--- src/rtl/mem_to_axi.sv ---
// Memory-stream slave (req/gnt/rvalid) issuing single-beat AXI4+ATOP master transactions.
// Optional macro MEM_TO_AXI_ATOP_EN forwards mem_atop_i and tracks atomics needing both R and B.

typedef struct packed {
    logic [3:0]  id;
    logic [31:0] addr;
    logic [7:0]  len;
    logic [2:0]  size;
    logic [1:0]  burst;
    logic        lock;
    logic [3:0]  cache;
    logic [2:0]  prot;
    logic [3:0]  qos;
    logic [3:0]  region;
    logic [5:0]  atop;
    logic [0:0]  user;
} mem_to_axi_aw_chan_t;

typedef struct packed {
    logic [31:0] data;
    logic [3:0]  strb;
    logic        last;
    logic [0:0]  user;
} mem_to_axi_w_chan_t;

typedef struct packed {
    logic [3:0]  id;
    logic [1:0]  resp;
    logic [0:0]  user;
} mem_to_axi_b_chan_t;

typedef struct packed {
    logic [3:0]  id;
    logic [31:0] addr;
    logic [7:0]  len;
    logic [2:0]  size;
    logic [1:0]  burst;
    logic        lock;
    logic [3:0]  cache;
    logic [2:0]  prot;
    logic [3:0]  qos;
    logic [3:0]  region;
    logic [0:0]  user;
} mem_to_axi_ar_chan_t;

typedef struct packed {
    logic [3:0]  id;
    logic [31:0] data;
    logic [1:0]  resp;
    logic        last;
    logic [0:0]  user;
} mem_to_axi_r_chan_t;

typedef struct packed {
    mem_to_axi_aw_chan_t aw;
    logic                aw_valid;
    mem_to_axi_w_chan_t  w;
    logic                w_valid;
    logic                b_ready;
    mem_to_axi_ar_chan_t ar;
    logic                ar_valid;
    logic                r_ready;
} mem_to_axi_req_t;

typedef struct packed {
    logic                aw_ready;
    logic                ar_ready;
    logic                w_ready;
    logic                b_valid;
    mem_to_axi_b_chan_t  b;
    logic                r_valid;
    mem_to_axi_r_chan_t  r;
} mem_to_axi_resp_t;

module mem_to_axi #(
    parameter type                axi_req_t  = mem_to_axi_req_t,
    parameter type                axi_resp_t = mem_to_axi_resp_t,
    parameter int unsigned        AddrWidth  = 32,
    parameter int unsigned        DataWidth  = 32,
    parameter int unsigned        IdWidth    = 4,
    parameter logic [IdWidth-1:0] AxiId      = '0,
    parameter int unsigned        MaxTrans   = 4
) (
    input  logic                   clk_i,
    input  logic                   rst_ni,
    output logic                   busy_o,
    input  logic                   mem_req_i,
    output logic                   mem_gnt_o,
    input  logic [AddrWidth-1:0]   mem_addr_i,
    input  logic [DataWidth-1:0]   mem_wdata_i,
    input  logic [DataWidth/8-1:0] mem_strb_i,
    input  logic                   mem_we_i,
    input  logic [5:0]             mem_atop_i,
    output logic                   mem_rvalid_o,
    output logic [DataWidth-1:0]   mem_rdata_o,
    output logic                   mem_err_o,
    output axi_req_t               axi_req_o,
    input  axi_resp_t              axi_resp_i
);
    localparam int unsigned StrbWidth = DataWidth / 8;
    localparam logic [2:0]  AxSize    = 3'($clog2(StrbWidth));
    localparam int unsigned PtrWidth  = (MaxTrans > 1) ? $clog2(MaxTrans) : 1;
    localparam int unsigned CntWidth  = $clog2(MaxTrans + 1);
    localparam logic [CntWidth-1:0] MaxCnt  = CntWidth'(MaxTrans);
    localparam logic [PtrWidth-1:0] LastPtr = PtrWidth'(MaxTrans - 1);

    typedef enum logic [1:0] {IDLE, WR, RD} state_e;

    typedef enum logic [1:0] {
        T_READ,
        T_WRITE
`ifdef MEM_TO_AXI_ATOP_EN
        , T_ATOMIC
`endif
    } entry_e;

    // Handshakes on both sides are strict valid/ready: a transfer happens on a
    // rising edge where valid and ready are both high; a raised valid stays up,
    // with its payload stable, until that transfer; ready may depend on valid,
    // valid never depends on ready. mem_gnt_o acts as the ready of mem_req_i.

    state_e                 state_q;
    logic [AddrWidth-1:0]   addr_q;
    logic [DataWidth-1:0]   wdata_q;
    logic [StrbWidth-1:0]   strb_q;
    logic                   aw_valid_q, w_valid_q, ar_valid_q;
    logic                   aw_done_q, w_done_q;
`ifdef MEM_TO_AXI_ATOP_EN
    logic [5:0]             atop_q;
    logic                   r_seen_q, b_seen_q;
    logic [DataWidth-1:0]   atom_data_q;
    logic                   atom_err_q;
`endif

    entry_e                 fifo_q [MaxTrans];
    logic [PtrWidth-1:0]    wr_ptr_q, rd_ptr_q;
    logic [CntWidth-1:0]    cnt_q;

    logic                   rvalid_q;
    logic [DataWidth-1:0]   rdata_q;
    logic                   err_q;

    logic                   order_full, order_empty, gnt, pop;
    entry_e                 head, push_type;
    logic                   aw_hs, w_hs, ar_hs, r_hs, b_hs;
    logic                   r_ready, b_ready;
    logic [DataWidth-1:0]   rsp_data;
    logic                   rsp_err;

    function automatic logic [PtrWidth-1:0] ptr_inc(input logic [PtrWidth-1:0] p);
        return (p == LastPtr) ? '0 : p + PtrWidth'(1);
    endfunction

    assign order_full  = (cnt_q == MaxCnt);
    assign order_empty = (cnt_q == '0);
    assign head        = fifo_q[rd_ptr_q];

    // A pop in the same cycle deliberately does not free a slot for the grant.
    assign gnt       = rst_ni & (state_q == IDLE) & mem_req_i & ~order_full;
    assign mem_gnt_o = gnt;

    assign aw_hs = aw_valid_q & axi_resp_i.aw_ready;
    assign w_hs  = w_valid_q  & axi_resp_i.w_ready;
    assign ar_hs = ar_valid_q & axi_resp_i.ar_ready;
    assign r_hs  = axi_resp_i.r_valid & r_ready;
    assign b_hs  = axi_resp_i.b_valid & b_ready;

    always_comb begin
        push_type = mem_we_i ? T_WRITE : T_READ;
`ifdef MEM_TO_AXI_ATOP_EN
        if (mem_we_i && mem_atop_i[5]) push_type = T_ATOMIC;
`endif
    end

    // Only the channel matching the oldest outstanding entry is accepted.
    always_comb begin
        r_ready  = 1'b0;
        b_ready  = 1'b0;
        pop      = 1'b0;
        rsp_data = '0;
        rsp_err  = 1'b0;
        if (!order_empty) begin
            case (head)
                T_READ: begin
                    r_ready  = 1'b1;
                    pop      = r_hs;
                    rsp_data = axi_resp_i.r.data[DataWidth-1:0];
                    rsp_err  = axi_resp_i.r.resp[1];
                end
                T_WRITE: begin
                    b_ready  = 1'b1;
                    pop      = b_hs;
                    rsp_err  = axi_resp_i.b.resp[1];
                end
`ifdef MEM_TO_AXI_ATOP_EN
                T_ATOMIC: begin
                    r_ready  = ~r_seen_q;
                    b_ready  = ~b_seen_q;
                    pop      = (r_seen_q | r_hs) & (b_seen_q | b_hs);
                    rsp_data = r_hs ? axi_resp_i.r.data[DataWidth-1:0] : atom_data_q;
                    rsp_err  = atom_err_q | (r_hs & axi_resp_i.r.resp[1])
                                          | (b_hs & axi_resp_i.b.resp[1]);
                end
`endif
                default: ;
            endcase
        end
    end

    always_comb begin
        axi_req_o = '0;
        axi_req_o.aw.id[IdWidth-1:0]     = AxiId;
        axi_req_o.aw.addr[AddrWidth-1:0] = addr_q;
        axi_req_o.aw.len   = 8'd0;
        axi_req_o.aw.size  = AxSize;
        axi_req_o.aw.burst = 2'b01;
        axi_req_o.aw.cache = 4'b0010;
`ifdef MEM_TO_AXI_ATOP_EN
        axi_req_o.aw.atop  = atop_q;
`else
        axi_req_o.aw.atop  = 6'd0;
`endif
        axi_req_o.aw_valid = aw_valid_q;
        axi_req_o.w.data[DataWidth-1:0] = wdata_q;
        axi_req_o.w.strb[StrbWidth-1:0] = strb_q;
        axi_req_o.w.last   = 1'b1;
        axi_req_o.w_valid  = w_valid_q;
        axi_req_o.b_ready  = b_ready;
        axi_req_o.ar.id[IdWidth-1:0]     = AxiId;
        axi_req_o.ar.addr[AddrWidth-1:0] = addr_q;
        axi_req_o.ar.len   = 8'd0;
        axi_req_o.ar.size  = AxSize;
        axi_req_o.ar.burst = 2'b01;
        axi_req_o.ar.cache = 4'b0010;
        axi_req_o.ar_valid = ar_valid_q;
        axi_req_o.r_ready  = r_ready;
    end

    always_ff @(posedge clk_i) begin
        if (!rst_ni) begin
            state_q    <= IDLE;
            addr_q     <= '0;
            wdata_q    <= '0;
            strb_q     <= '0;
            aw_valid_q <= 1'b0;
            w_valid_q  <= 1'b0;
            ar_valid_q <= 1'b0;
            aw_done_q  <= 1'b0;
            w_done_q   <= 1'b0;
`ifdef MEM_TO_AXI_ATOP_EN
            atop_q     <= '0;
`endif
        end else begin
            case (state_q)
                IDLE: begin
                    if (gnt) begin
                        addr_q  <= mem_addr_i;
                        wdata_q <= mem_wdata_i;
                        strb_q  <= mem_strb_i;
`ifdef MEM_TO_AXI_ATOP_EN
                        atop_q  <= mem_we_i ? mem_atop_i : 6'd0;
`endif
                        if (mem_we_i) begin
                            state_q    <= WR;
                            aw_valid_q <= 1'b1;
                            w_valid_q  <= 1'b1;
                            aw_done_q  <= 1'b0;
                            w_done_q   <= 1'b0;
                        end else begin
                            state_q    <= RD;
                            ar_valid_q <= 1'b1;
                        end
                    end
                end
                WR: begin
                    if (aw_hs) aw_valid_q <= 1'b0;
                    if (w_hs)  w_valid_q  <= 1'b0;
                    aw_done_q <= aw_done_q | aw_hs;
                    w_done_q  <= w_done_q | w_hs;
                    if ((aw_done_q | aw_hs) && (w_done_q | w_hs)) begin
                        state_q   <= IDLE;
                        aw_done_q <= 1'b0;
                        w_done_q  <= 1'b0;
                    end
                end
                RD: begin
                    if (ar_hs) begin
                        ar_valid_q <= 1'b0;
                        state_q    <= IDLE;
                    end
                end
                default: state_q <= IDLE;
            endcase
        end
    end

    always_ff @(posedge clk_i) begin
        if (gnt) fifo_q[wr_ptr_q] <= push_type;
    end

    always_ff @(posedge clk_i) begin
        if (!rst_ni) begin
            wr_ptr_q <= '0;
            rd_ptr_q <= '0;
            cnt_q    <= '0;
        end else begin
            if (gnt) wr_ptr_q <= ptr_inc(wr_ptr_q);
            if (pop) rd_ptr_q <= ptr_inc(rd_ptr_q);
            cnt_q <= cnt_q + CntWidth'(gnt) - CntWidth'(pop);
        end
    end

`ifdef MEM_TO_AXI_ATOP_EN
    // Partial results of the head atomic until its second response arrives.
    always_ff @(posedge clk_i) begin
        if (!rst_ni || pop) begin
            r_seen_q    <= 1'b0;
            b_seen_q    <= 1'b0;
            atom_data_q <= '0;
            atom_err_q  <= 1'b0;
        end else if (!order_empty && head == T_ATOMIC) begin
            if (r_hs) begin
                r_seen_q    <= 1'b1;
                atom_data_q <= axi_resp_i.r.data[DataWidth-1:0];
            end
            if (b_hs) b_seen_q <= 1'b1;
            atom_err_q <= atom_err_q | (r_hs & axi_resp_i.r.resp[1])
                                     | (b_hs & axi_resp_i.b.resp[1]);
        end
    end
`endif

    always_ff @(posedge clk_i) begin
        if (!rst_ni) begin
            rvalid_q <= 1'b0;
            rdata_q  <= '0;
            err_q    <= 1'b0;
        end else begin
            rvalid_q <= pop;
            if (pop) begin
                rdata_q <= rsp_data;
                err_q   <= rsp_err;
            end
        end
    end

    assign mem_rvalid_o = rvalid_q;
    assign mem_rdata_o  = rdata_q;
    assign mem_err_o    = err_q;
    assign busy_o       = (state_q != IDLE) | ~order_empty;

    logic unused_ok;
    assign unused_ok = ^{axi_resp_i.b.id, axi_resp_i.b.user, axi_resp_i.b.resp[0],
                         axi_resp_i.r.id, axi_resp_i.r.user, axi_resp_i.r.resp[0],
                         axi_resp_i.r.last
`ifndef MEM_TO_AXI_ATOP_EN
                         , mem_atop_i
`endif
                        };

endmodule

--- config.mk ---
export PLATFORM = ihp-sg13g2
export DESIGN_NAME = mem_to_axi
export DESIGN_NICKNAME = d
export VERILOG_FILES = /design/src/rtl/mem_to_axi.sv
export SDC_FILE = /design/constraint.sdc
export NUM_CORES = 1
export LEC_CHECK = 0
export BUFFER_PORTS_ARGS = -buffer_cell sg13g2_buf_2
export CORE_MARGIN = 17
export CORE_UTILIZATION = 42
export CTS_BUF_LIST = sg13g2_buf_16
export DETAILED_ROUTE_END_ITERATION = 7
export GPL_TIMING_DRIVEN = 1
export PLACE_DENSITY = 0.9
export SYNTH_ARGS = -nofsm -noshare
export SYNTH_HDL_FRONTEND = slang
export SYNTH_SLANG_ARGS = --single-unit
--- constraint.sdc ---
create_clock -name clk_i -period 1.15 [get_ports clk_i]
set_input_delay 0.23 -clock clk_i [delete_from_list [all_inputs] [get_ports clk_i]]
set_output_delay 0.23 -clock clk_i [all_outputs]
set_load 0.03 [all_outputs]
==> results of run 1 <==
[sequential cells by signal, indices dropped and copies added (netlist names), named ones only]
register	count
strb_q	4
rd_ptr_q	2
cnt_q	3
mem_rdata_o	32
ar_valid_q	1
addr_q	32
mem_rvalid_o	1
w_done_q	1
mem_err_o	1
w_valid_q	1
state_q	2
aw_valid_q	1
wr_ptr_q	2
aw_done_q	1
wdata_q	32
fifo_q	4
[final cells by class]
cell class,instances,area share
clock buffer,49,0.129
sequential,122,0.347
clock inverter,6,0.00189
inverter,44,0.0145
multi-input combinational,350,0.194
timing repair buffer,343,0.230
tie,198,0.0833
[logic make-up (layout without fill, tap and decap cells)]
group,after synthesis,after routing,share of synthesized area
and+or+nand+nor,215,215,0.168
other,2,198,0.00137
AOI/OAI and AO/OA,125,125,0.110
DFF,122,122,0.565
xor gates and xnor gates,3,3,0.00412
muxes,7,7,0.0139
buffers and inverters,193,442,0.138
[synth_stat cells, drive strengths merged]
cell type	number	area (um^2)
nand2	179	1410
buf	149	1220
dfrbpq	122	5980
a21oi	83	764
inv	44	241
o21ai	39	354
nor2	7	54.4
mux2	6	109
nor3	6	61.7
nor4	5	54.4
nand3	4	36.3
and2	3	27.2
nand3b	3	38.1
or3	3	38.1
a221oi	2	29.0
and3	2	25.4
nand2b	2	23.6
xnor2	2	29.0
a21o	1	12.7
and4	1	14.5
mux4	1	38.1
tiehi	1	7.26
tielo	1	7.26
xor2	1	14.5
[stage by stage]
| stage | setup TNS (ns) | power, W | hold slack [ns] | setup slack, ns |
|---|---|---|---|---|
| 4_1_cts | -2.49 | 0.0158 | 0.0919 | -0.115 |
| 3_3_place_gp | -0.182 | 0.00745 | 0.271 | -0.0153 |
| 5_1_grt | -9.89 | 0.0163 | 0.0974 | -0.165 |
| 3_5_place_dp | -5.76 | 0.00749 | 0.275 | -0.146 |
| 6_report | -1.29 | 0.0159 | 0.118 | -0.124 |
| 2_1_floorplan | -0.589 | 0.00706 | 0.269 | -0.0196 |
[power by group through the flow]
stage / logic (W) / registers (W) / clock network (W)
final: 0.00160 / 0.00617 / 0.00813
after global routing: 0.00171 / 0.00619 / 0.00841
after CTS: 0.00140 / 0.00616 / 0.00820
after detailed placement: 0.00129 / 0.00620 / 0
after global placement: 0.00127 / 0.00618 / 0
after floorplan: 0.000739 / 0.00632 / 0
[per-layer routing]
| layer | track usage | vias to the layer above | share of wire |
|---|---|---|---|
| Metal5 | 0 | - | 0.0019 |
| Metal2 | 0.250 | 2362 | 0.57 |
| Metal3 | 0.143 | 113 | 0.41 |
| Metal1 | - | 2818 | - |
| Metal4 | 0.00215 | 2 | 0.026 |
[what timing repair did]
item,in CTS,in global routing
gates resized for setup,36,103
cloned,0,0
endpoints found under the setup margin,59,120
setup buffers,16,4
pin swaps,8,23
[worst max-delay path, cell delays in order, from the launching register on]
cell      delay (ns)
dfrbpq_2        0.19
mux4_1          0.25
buf_2           0.10
a21oi_2         0.09
nand3_1         0.12
buf_8           0.13
buf_8           0.08
o21ai_1         0.16
[final timing paths]
check,startpoint,endpoint,slack [ns]
min,mem_wdata_i[10],wdata_q[10]$_SDFFE_PN0P_,0.12
max reg2reg,flop,mem_rdata_o[13]$_SDFFE_PN0P_,-0.12
max,flop,mem_rdata_o[13]$_SDFFE_PN0P_,-0.12
min reg2reg,mem_rdata_o[30]$_SDFFE_PN0P_,mem_rdata_o[30]$_SDFFE_PN0P_,0.28
==> results.json, run 1 <==
{
  "synth_seq_cells": 122,
  "syn_area_mm2": 0.0106,
  "dieArea_mm2": 0.0371,
  "crit_type": "reg2reg",
  "mostFrequentLayoutCells": "buf_2 (258), tiehi (129), nand2_1 (123)",
  "fp-row-count": 41,
  "nets": 1238,
  "fin_util": 0.703,
  "drive_gt1_frac": 0.397,
  "synth_seq_area_share": 0.565,
  "reg2reg_depth": 7,
  "setup_slack_ns": -0.124,
  "wl_metal3_um": 11600,
  "tightest_slew_ns": 0.195,
  "initial_utilization": 0.431,
  "p_per_area_mw_per_mm2": 922,
  "ir_drop_v": 0.0252,
  "wl_um": 28700,
  "grt_max_degree": 17,
  "drv_fanout": 1,
  "final_cells": 1112,
  "cts.sinks": 122,
  "grt_use_total": 0.0957,
  "multi_input_area_mm2": 0.00335,
  "cts_tree": "built",
  "antenna_found_initial": 0,
  "final-max-slew-violation-count": 0,
  "fp.dieW_um": 193,
  "cts_max_level": 5,
  "num_io_pins": 347,
  "failed_checks": "max-fanout violations, negative setup slack",
  "required_ns": 1.27,
  "dpl_cell_area_mm2": 0.0139,
  "grt_overflow_total": 0,
  "post_drt_wl_per_cell_um": 25.8,
  "hold_violations": 0,
  "clk_latency_ns": 0.28,
  "setup_viol": 49,
  "drt-initial-drc-count": 250,
  "hpwlAfterDp_um": 21100,
  "die_h_um": 193,
  "leakagePower_nw": 630,
  "syn-instance-count": 667,
  "hp-class": "in2reg",
  "pwr-share-seq": 0.388,
  "cts-buffers-inserted": 49,
  "postSynthAreaPerCell_um2": 15.9,
  "vias": 5295,
  "period_share": 1.11,
  "drc": 0,
  "clk_path_buf_depth": 3,
  "core-area_mm2": 0.0245,
  "dp_cells": 1040,
  "ys_warn_count": 1,
  "nWellTaps": 0,
  "postLayoutCellArea_mm2": 0.0172,
  "grt_setup_unrepaired": "yes",
  "power_frac_comb": 0.101,
  "ys_types": 33,
  "grt_pass1_wl_um": 40200,
  "io_buffer_count": 251,
  "clock_power_share": 0.511,
  "final_common_cell": "buf_2",
  "clock-root-buffer": "buf_16",
  "area_delta_synth_final_pct": 63.0,
  "worst_ep_arrival_time_ns": 1.39,
  "via_per_inst": 4.76,
  "crit_path_start_kind": "flop",
  "seq_area_mm2": 0.00598,
  "p_int_w": 0.0129,
  "antenna_cells": 0,
  "crit_path_end_kind": "flop",
  "max-cap-violations": 0,
  "p_sw_frac": 0.188,
  "firstDrtPassIters": 4,
  "routabilityCongestion": 0.591,
  "p_sw_w": 0.00299,
  "clk_pin_slew_ns": 0.02,
  "hold_path_depth": 3,
  "max_freq_ghz": 0.785,
  "fillers": 1066,
  "slew_headroom": 0.922,
  "path_max_fanout": 7,
  "finalClockSkew_ns": 0.00520,
  "dr_wl_metal4_um": 754,
  "drtAntennaViolNets": 0,
  "outcome": "finished, violations left",
  "grt_pass1_vias": 5482,
  "postCtsHoldBufs": 0,
  "fin_crit_ns": 1.27,
  "drt-metal2-wl_um": 16200
}
No activity file was read; power rests on OpenSTA's default activity.
==> inputs of run 2 (changes only) <==
- CAP_MARGIN: default -> 10
- clock period: 1.15 -> 1 ns (I/O delays scaled with it)
==> results.json, run 2 (synthesis results as in run 1) <==
{
  "outcome": "finished, violations left",
  "failed_checks": "max-fanout violations, negative setup slack",
  "finalPower_w": 0.0187,
  "rrSetupSlack_ns": -0.32,
  "area_delta_synth_final_pct": 73.7,
  "p_per_area_mw_per_mm2": 1020,
  "finalClockSkew_ns": 0.00772,
  "period_share": 1.32,
  "grt_use_total": 0.104,
  "setup_viol": 124,
  "drv_fanout": 1,
  "max-cap-violations": 0,
  "final_common_cell": "buf_2",
  "required_ns": 1.12,
  "antenna_found_initial": 0,
  "antenna_cells": 0,
  "reg2reg_depth": 9,
  "cts_max_level": 5,
  "firstDrtPassIters": 4,
  "clk_latency_ns": 0.29,
  "hold_end": "wdata_q[22]$_SDFFE_PN0P_",
  "num_io_pins": 347,
  "post_drt_wl_per_cell_um": 27.4,
  "wl_um": 31200,
  "ir_drop_v": 0.0123,
  "final_cells": 1139,
  "initial_utilization": 0.431,
  "routabilityCongestion": 0.576,
  "grt_max_degree": 17,
  "dp_cells": 1055,
  "nWellTaps": 0,
  "fp-row-count": 41,
  "clk_path_buf_depth": 3,
  "clock-root-buffer": "buf_16",
  "grt_setup_unrepaired": "yes",
  "drtAntennaViolNets": 0,
  "hp-start": "mem_wdata_i[22]",
  "holdWs_ns": 0.0853,
  "crit_type": "reg2reg",
  "max_freq_ghz": 0.759,
  "core-area_mm2": 0.0245,
  "grt_pass1_vias": 5746,
  "cts-buffers-inserted": 49,
  "tightest_slew_ns": 0.200,
  "grt_overflow_total": 0,
  "cts_tree": "built",
  "crit_path_end_kind": "flop",
  "io_buffer_count": 251,
  "fp.dieW_um": 193,
  "hold_path_depth": 3,
  "mostFrequentLayoutCells": "buf_2 (264), nand2_2 (131), tiehi (129)",
  "fin_crit_ns": 1.32,
  "worst_ep_arrival_time_ns": 1.44,
  "dieArea_mm2": 0.0371,
  "hp-class": "in2reg",
  "final-max-slew-violation-count": 0,
  "hold_violations": 0,
  "die_h_um": 193,
  "clk_pin_slew_ns": 0.02,
  "grt_pass1_wl_um": 43900,
  "drt-initial-drc-count": 326,
  "vias": 5555,
  "path_max_fanout": 8,
  "drive_gt1_frac": 0.499,
  "slew_headroom": 0.920,
  "via_per_inst": 4.88,
  "cts.sinks": 122,
  "nets": 1265,
  "hpwlAfterDp_um": 21700,
  "crit_path_start_kind": "flop",
  "rr_endpoint": "mem_rdata_o[26]$_SDFFE_PN0P_",
  "leakagePower_nw": 595,
  "drc": 0,
  "setup_slack_ns": -0.318
}
[run 2: worst max-delay path by stage]
stage,endpoint,cells after the start
after floorplan,mem_rdata_o[0]$_SDFFE_PN0P_,7
after global placement,cnt_q[1]$_SDFF_PN0_,6
after detailed placement,cnt_q[1]$_SDFF_PN0_,6
after CTS,axi_req_o[0],5
after global routing,mem_rdata_o[19]$_SDFFE_PN0P_,8
final,mem_rdata_o[26]$_SDFFE_PN0P_,9
[run 2: where the power goes]
part,internal (W),total [W],switching (W)
Combinational,0.000977,0.00217,0.00120
Sequential,0.00697,0.00710,0.000124
Clock,0.00710,0.00945,0.00235
[run 2: stage by stage]
step | setup WS (ns) | util | instance area, um^2 | setup TNS [ns]
finish | -0.318 | 0.749 | 18400 | -27.40
global route | -0.400 | 0.749 | 18400 | -37.48
CTS | -0.259 | 0.743 | 18200 | -18.13
detailed placement | -0.197 | 0.586 | 14400 | -13.85
global placement | -0.123 | 0.586 | 14400 | -9.65
floorplan | -0.168 | - | 12600 | -7.15
[run 2: layer usage]
metal / share of wire / vias to the layer above / track usage / routed length, um
Metal5: 0.0013 / - / 0.000570 / 42
Metal4: 0.043 / 6 / 0.00227 / 1330
Metal3: 0.39 / 172 / 0.148 / 12100
Metal2: 0.57 / 2509 / 0.281 / 17800
Metal1: - / 2868 / - / -
[run 2: area by class of cell]
type                    instances  area (um^2)
flip-flops and latches        122         5980
multi-input cells             350         3820
fillers                       951         6170
repair buffers                370         4640
tie cells                     198         1440
clock buffers                  49         2220
inverters                      44          247
clock inverters                 6         32.7
[run 2: timing repair]
| item | CTS | global route |
|---|---|---|
| endpoints found under the setup margin | 108 | 126 |
| hold buffers | 0 | 0 |
| setup buffers | 25 | 14 |
| gates resized for setup | 177 | 30 |
| pin swaps | 67 | 15 |
[run 2: worst max-delay path, stage by stage (launching register included)]
cell	delay (ns)
dfrbpq_2	0.18
mux4_1	0.20
buf_1	0.08
mux2_2	0.19
buf_2	0.09
a21oi_2	0.07
buf_8	0.12
buf_1	0.09
nand2_2	0.06
o21ai_1	0.08
==> inputs of run 3 (changes only) <==
- ABC_AREA: default -> 1
==> results.json, run 3 <==
{
  "nWellTaps": 0,
  "outcome": "finished, violations left",
  "synth.most_common_cell": "buf_1",
  "clock-root-buffer": "buf_16",
  "post_drt_wl_per_cell_um": 29.4,
  "drt-initial-drc-count": 462,
  "failed_checks": "max-fanout violations, negative setup slack",
  "clk_latency_ns": 0.29,
  "critPathMaxStageDelay_ns": 0.21,
  "ys_warn_count": 1,
  "clk_path_buf_depth": 3,
  "core-area_mm2": 0.0244,
  "postSynthAreaPerCell_um2": 15.4,
  "io_buffer_count": 251,
  "fp.dieW_um": 192,
  "drv_fanout": 1,
  "mostFrequentLayoutCells": "buf_2 (263), tiehi (129), dfrbpq_1 (117)",
  "setup_slack_ns": -0.319,
  "vias": 6156,
  "wl_um": 34300,
  "antenna_found_initial": 0,
  "worst_path_most_repeated_cell": "nand2_2",
  "hp-class": "in2reg",
  "die_h_um": 192,
  "crit_path_end_kind": "flop",
  "critical_path.cell_chain": "inv_4 > nand2_2 > nand3_1 > nand2_2 > nand3_1 > nand2_2 > nand2_2 > buf_1 > a21oi_2 > nand2_2 > nand3_1 > nand2_2 > nor2b_2",
  "syn_area_mm2": 0.0105,
  "busiest_layer": "Metal2",
  "cts.sinks": 122,
  "hpwlAfterDp_um": 21400,
  "antenna_cells": 0,
  "cts-buffers-inserted": 49,
  "period_share": 1.32,
  "max-cap-violations": 0,
  "dieArea_mm2": 0.0368,
  "hold_violations": 0,
  "nets": 1291,
  "ys_types": 29,
  "fin_util": 0.733,
  "slowest_stage": "dfrbpq_2",
  "cts_tree": "built",
  "finalClockSkew_ns": 0.0148,
  "final_common_cell": "buf_2",
  "final-max-slew-violation-count": 0,
  "use_metal2": 0.304,
  "synth_seq_cells": 122,
  "initial_utilization": 0.429,
  "setup_viol": 121,
  "ys.flop_type": "dfrbpq_1",
  "drtAntennaViolNets": 0,
  "synth_seq_area_share": 0.570,
  "grt_use_total": 0.114,
  "slew_headroom": 0.901,
  "tightest_slew_ns": 0.249,
  "finalPower_w": 0.0246,
  "p_per_area_mw_per_mm2": 1380,
  "metal4_usage": 0.00423,
  "setup_tns_ns": -18.83,
  "grt_overflow_total": 0,
  "leakagePower_nw": 613,
  "grt_pass1_wl_um": 46700,
  "path_buf_inv": 2,
  "crit_path_start_kind": "flop",
  "routabilityCongestion": 0.566,
  "synth_top_cell_by_area": "dfrbpq_1",
  "fin_crit_ns": 1.32,
  "area_delta_synth_final_pct": 70.7,
  "worst_ep_arrival_time_ns": 1.48,
  "drc": 0,
  "path_delay_family": "simple AND/OR/NAND/NOR gates",
  "cts_max_level": 5,
  "firstDrtPassIters": 5,
  "via_per_inst": 5.28,
  "num_io_pins": 347,
  "ir_drop_v": 0.0167,
  "postCtsHoldBufs": 0,
  "synth_top_cells_by_count": "buf_1 (146), dfrbpq_1 (122), o21ai_1 (110)",
  "path_max_fanout": 4,
  "grt_setup_unrepaired": "yes",
  "synth_top_area_frac": 0.570,
  "fp-row-count": 41,
  "gr-usage-metal3": 0.164,
  "syn-instance-count": 682,
  "holdWs_ns": 0.104,
  "max_freq_ghz": 0.758,
  "required_ns": 1.16,
  "clk_pin_slew_ns": 0.02,
  "drive_gt1_frac": 0.368,
  "grt_max_degree": 17,
  "grt_pass1_vias": 5965,
  "netlist_top_cells_area": "dfrbpq_1 (57%), buf_1 (10%), o21ai_1 (9.5%)",
  "crit_type": "reg2reg"
}
-- run 3: final timing paths --
check,startpoint,slack [ns],cells past startpoint,end
max,flop,-0.32,13,cnt_q[2]$_SDFF_PN0_
min,axi_resp_i[16],0.10,3,mem_rdata_o[12]$_SDFFE_PN0P_
max reg2reg,flop,-0.32,13,cnt_q[2]$_SDFF_PN0_
min reg2reg,mem_rdata_o[12]$_SDFFE_PN0P_,0.29,2,mem_rdata_o[12]$_SDFFE_PN0P_
-- run 3: logic make-up (layout without fill, tap and decap cells) --
group / count (synthesis) / in the layout / share of synthesized area
buf+inv: 240 / 529 / 0.156
compound gates: 194 / 194 / 0.169
flops: 122 / 122 / 0.570
simple gates: 122 / 122 / 0.100
other cells: 2 / 198 / 0.00139
xor+xnor: 2 / 2 / 0.00277
-- run 3: power breakdown --
group          total, W  internal (W)  switching (W)
Combinational   0.00683       0.00312        0.00370
Sequential      0.00829       0.00788       0.000413
Clock           0.00949       0.00711        0.00238
-- run 3: through the flow --
step                      std cells  cell area (um^2)  setup slack (ns)
after floorplan                 878             12000            -0.153
after global placement         1078             14000            -0.118
after detailed placement       1078             14000            -0.207
after CTS                      1171             17700            -0.251
after global routing           1167             17900            -0.433
final                          1167             17900            -0.319
-- run 3: final cells by class --
class	instances	area, um^2
clock inverters	8	43.5
clock buffers	49	2220
tie cells	198	1440
multi-input cells	318	3020
repair buffers	382	4650
fillers	932	6510
flip-flops and latches	122	5990
inverters	90	535
-- run 3: worst min-delay path, stage by stage --
cell	delay (ns)
buf_2	0.06
nand2_1	0.04
o21ai_1	0.05
-- run 3: metal layers --
layer / share of wire / wire length, um / up-vias
Metal4: 0.068 / 2350 / 2
Metal1: - / - / 2983
Metal5: 0.00017 / 6 / -
Metal3: 0.40 / 13800 / 330
Metal2: 0.53 / 18100 / 2841
-- run 3: repair_timing --
item	in CTS	in global routing
setup buffers	41	6
pin swaps	34	30
resized for setup	117	36
setup endpoints to repair	121	125
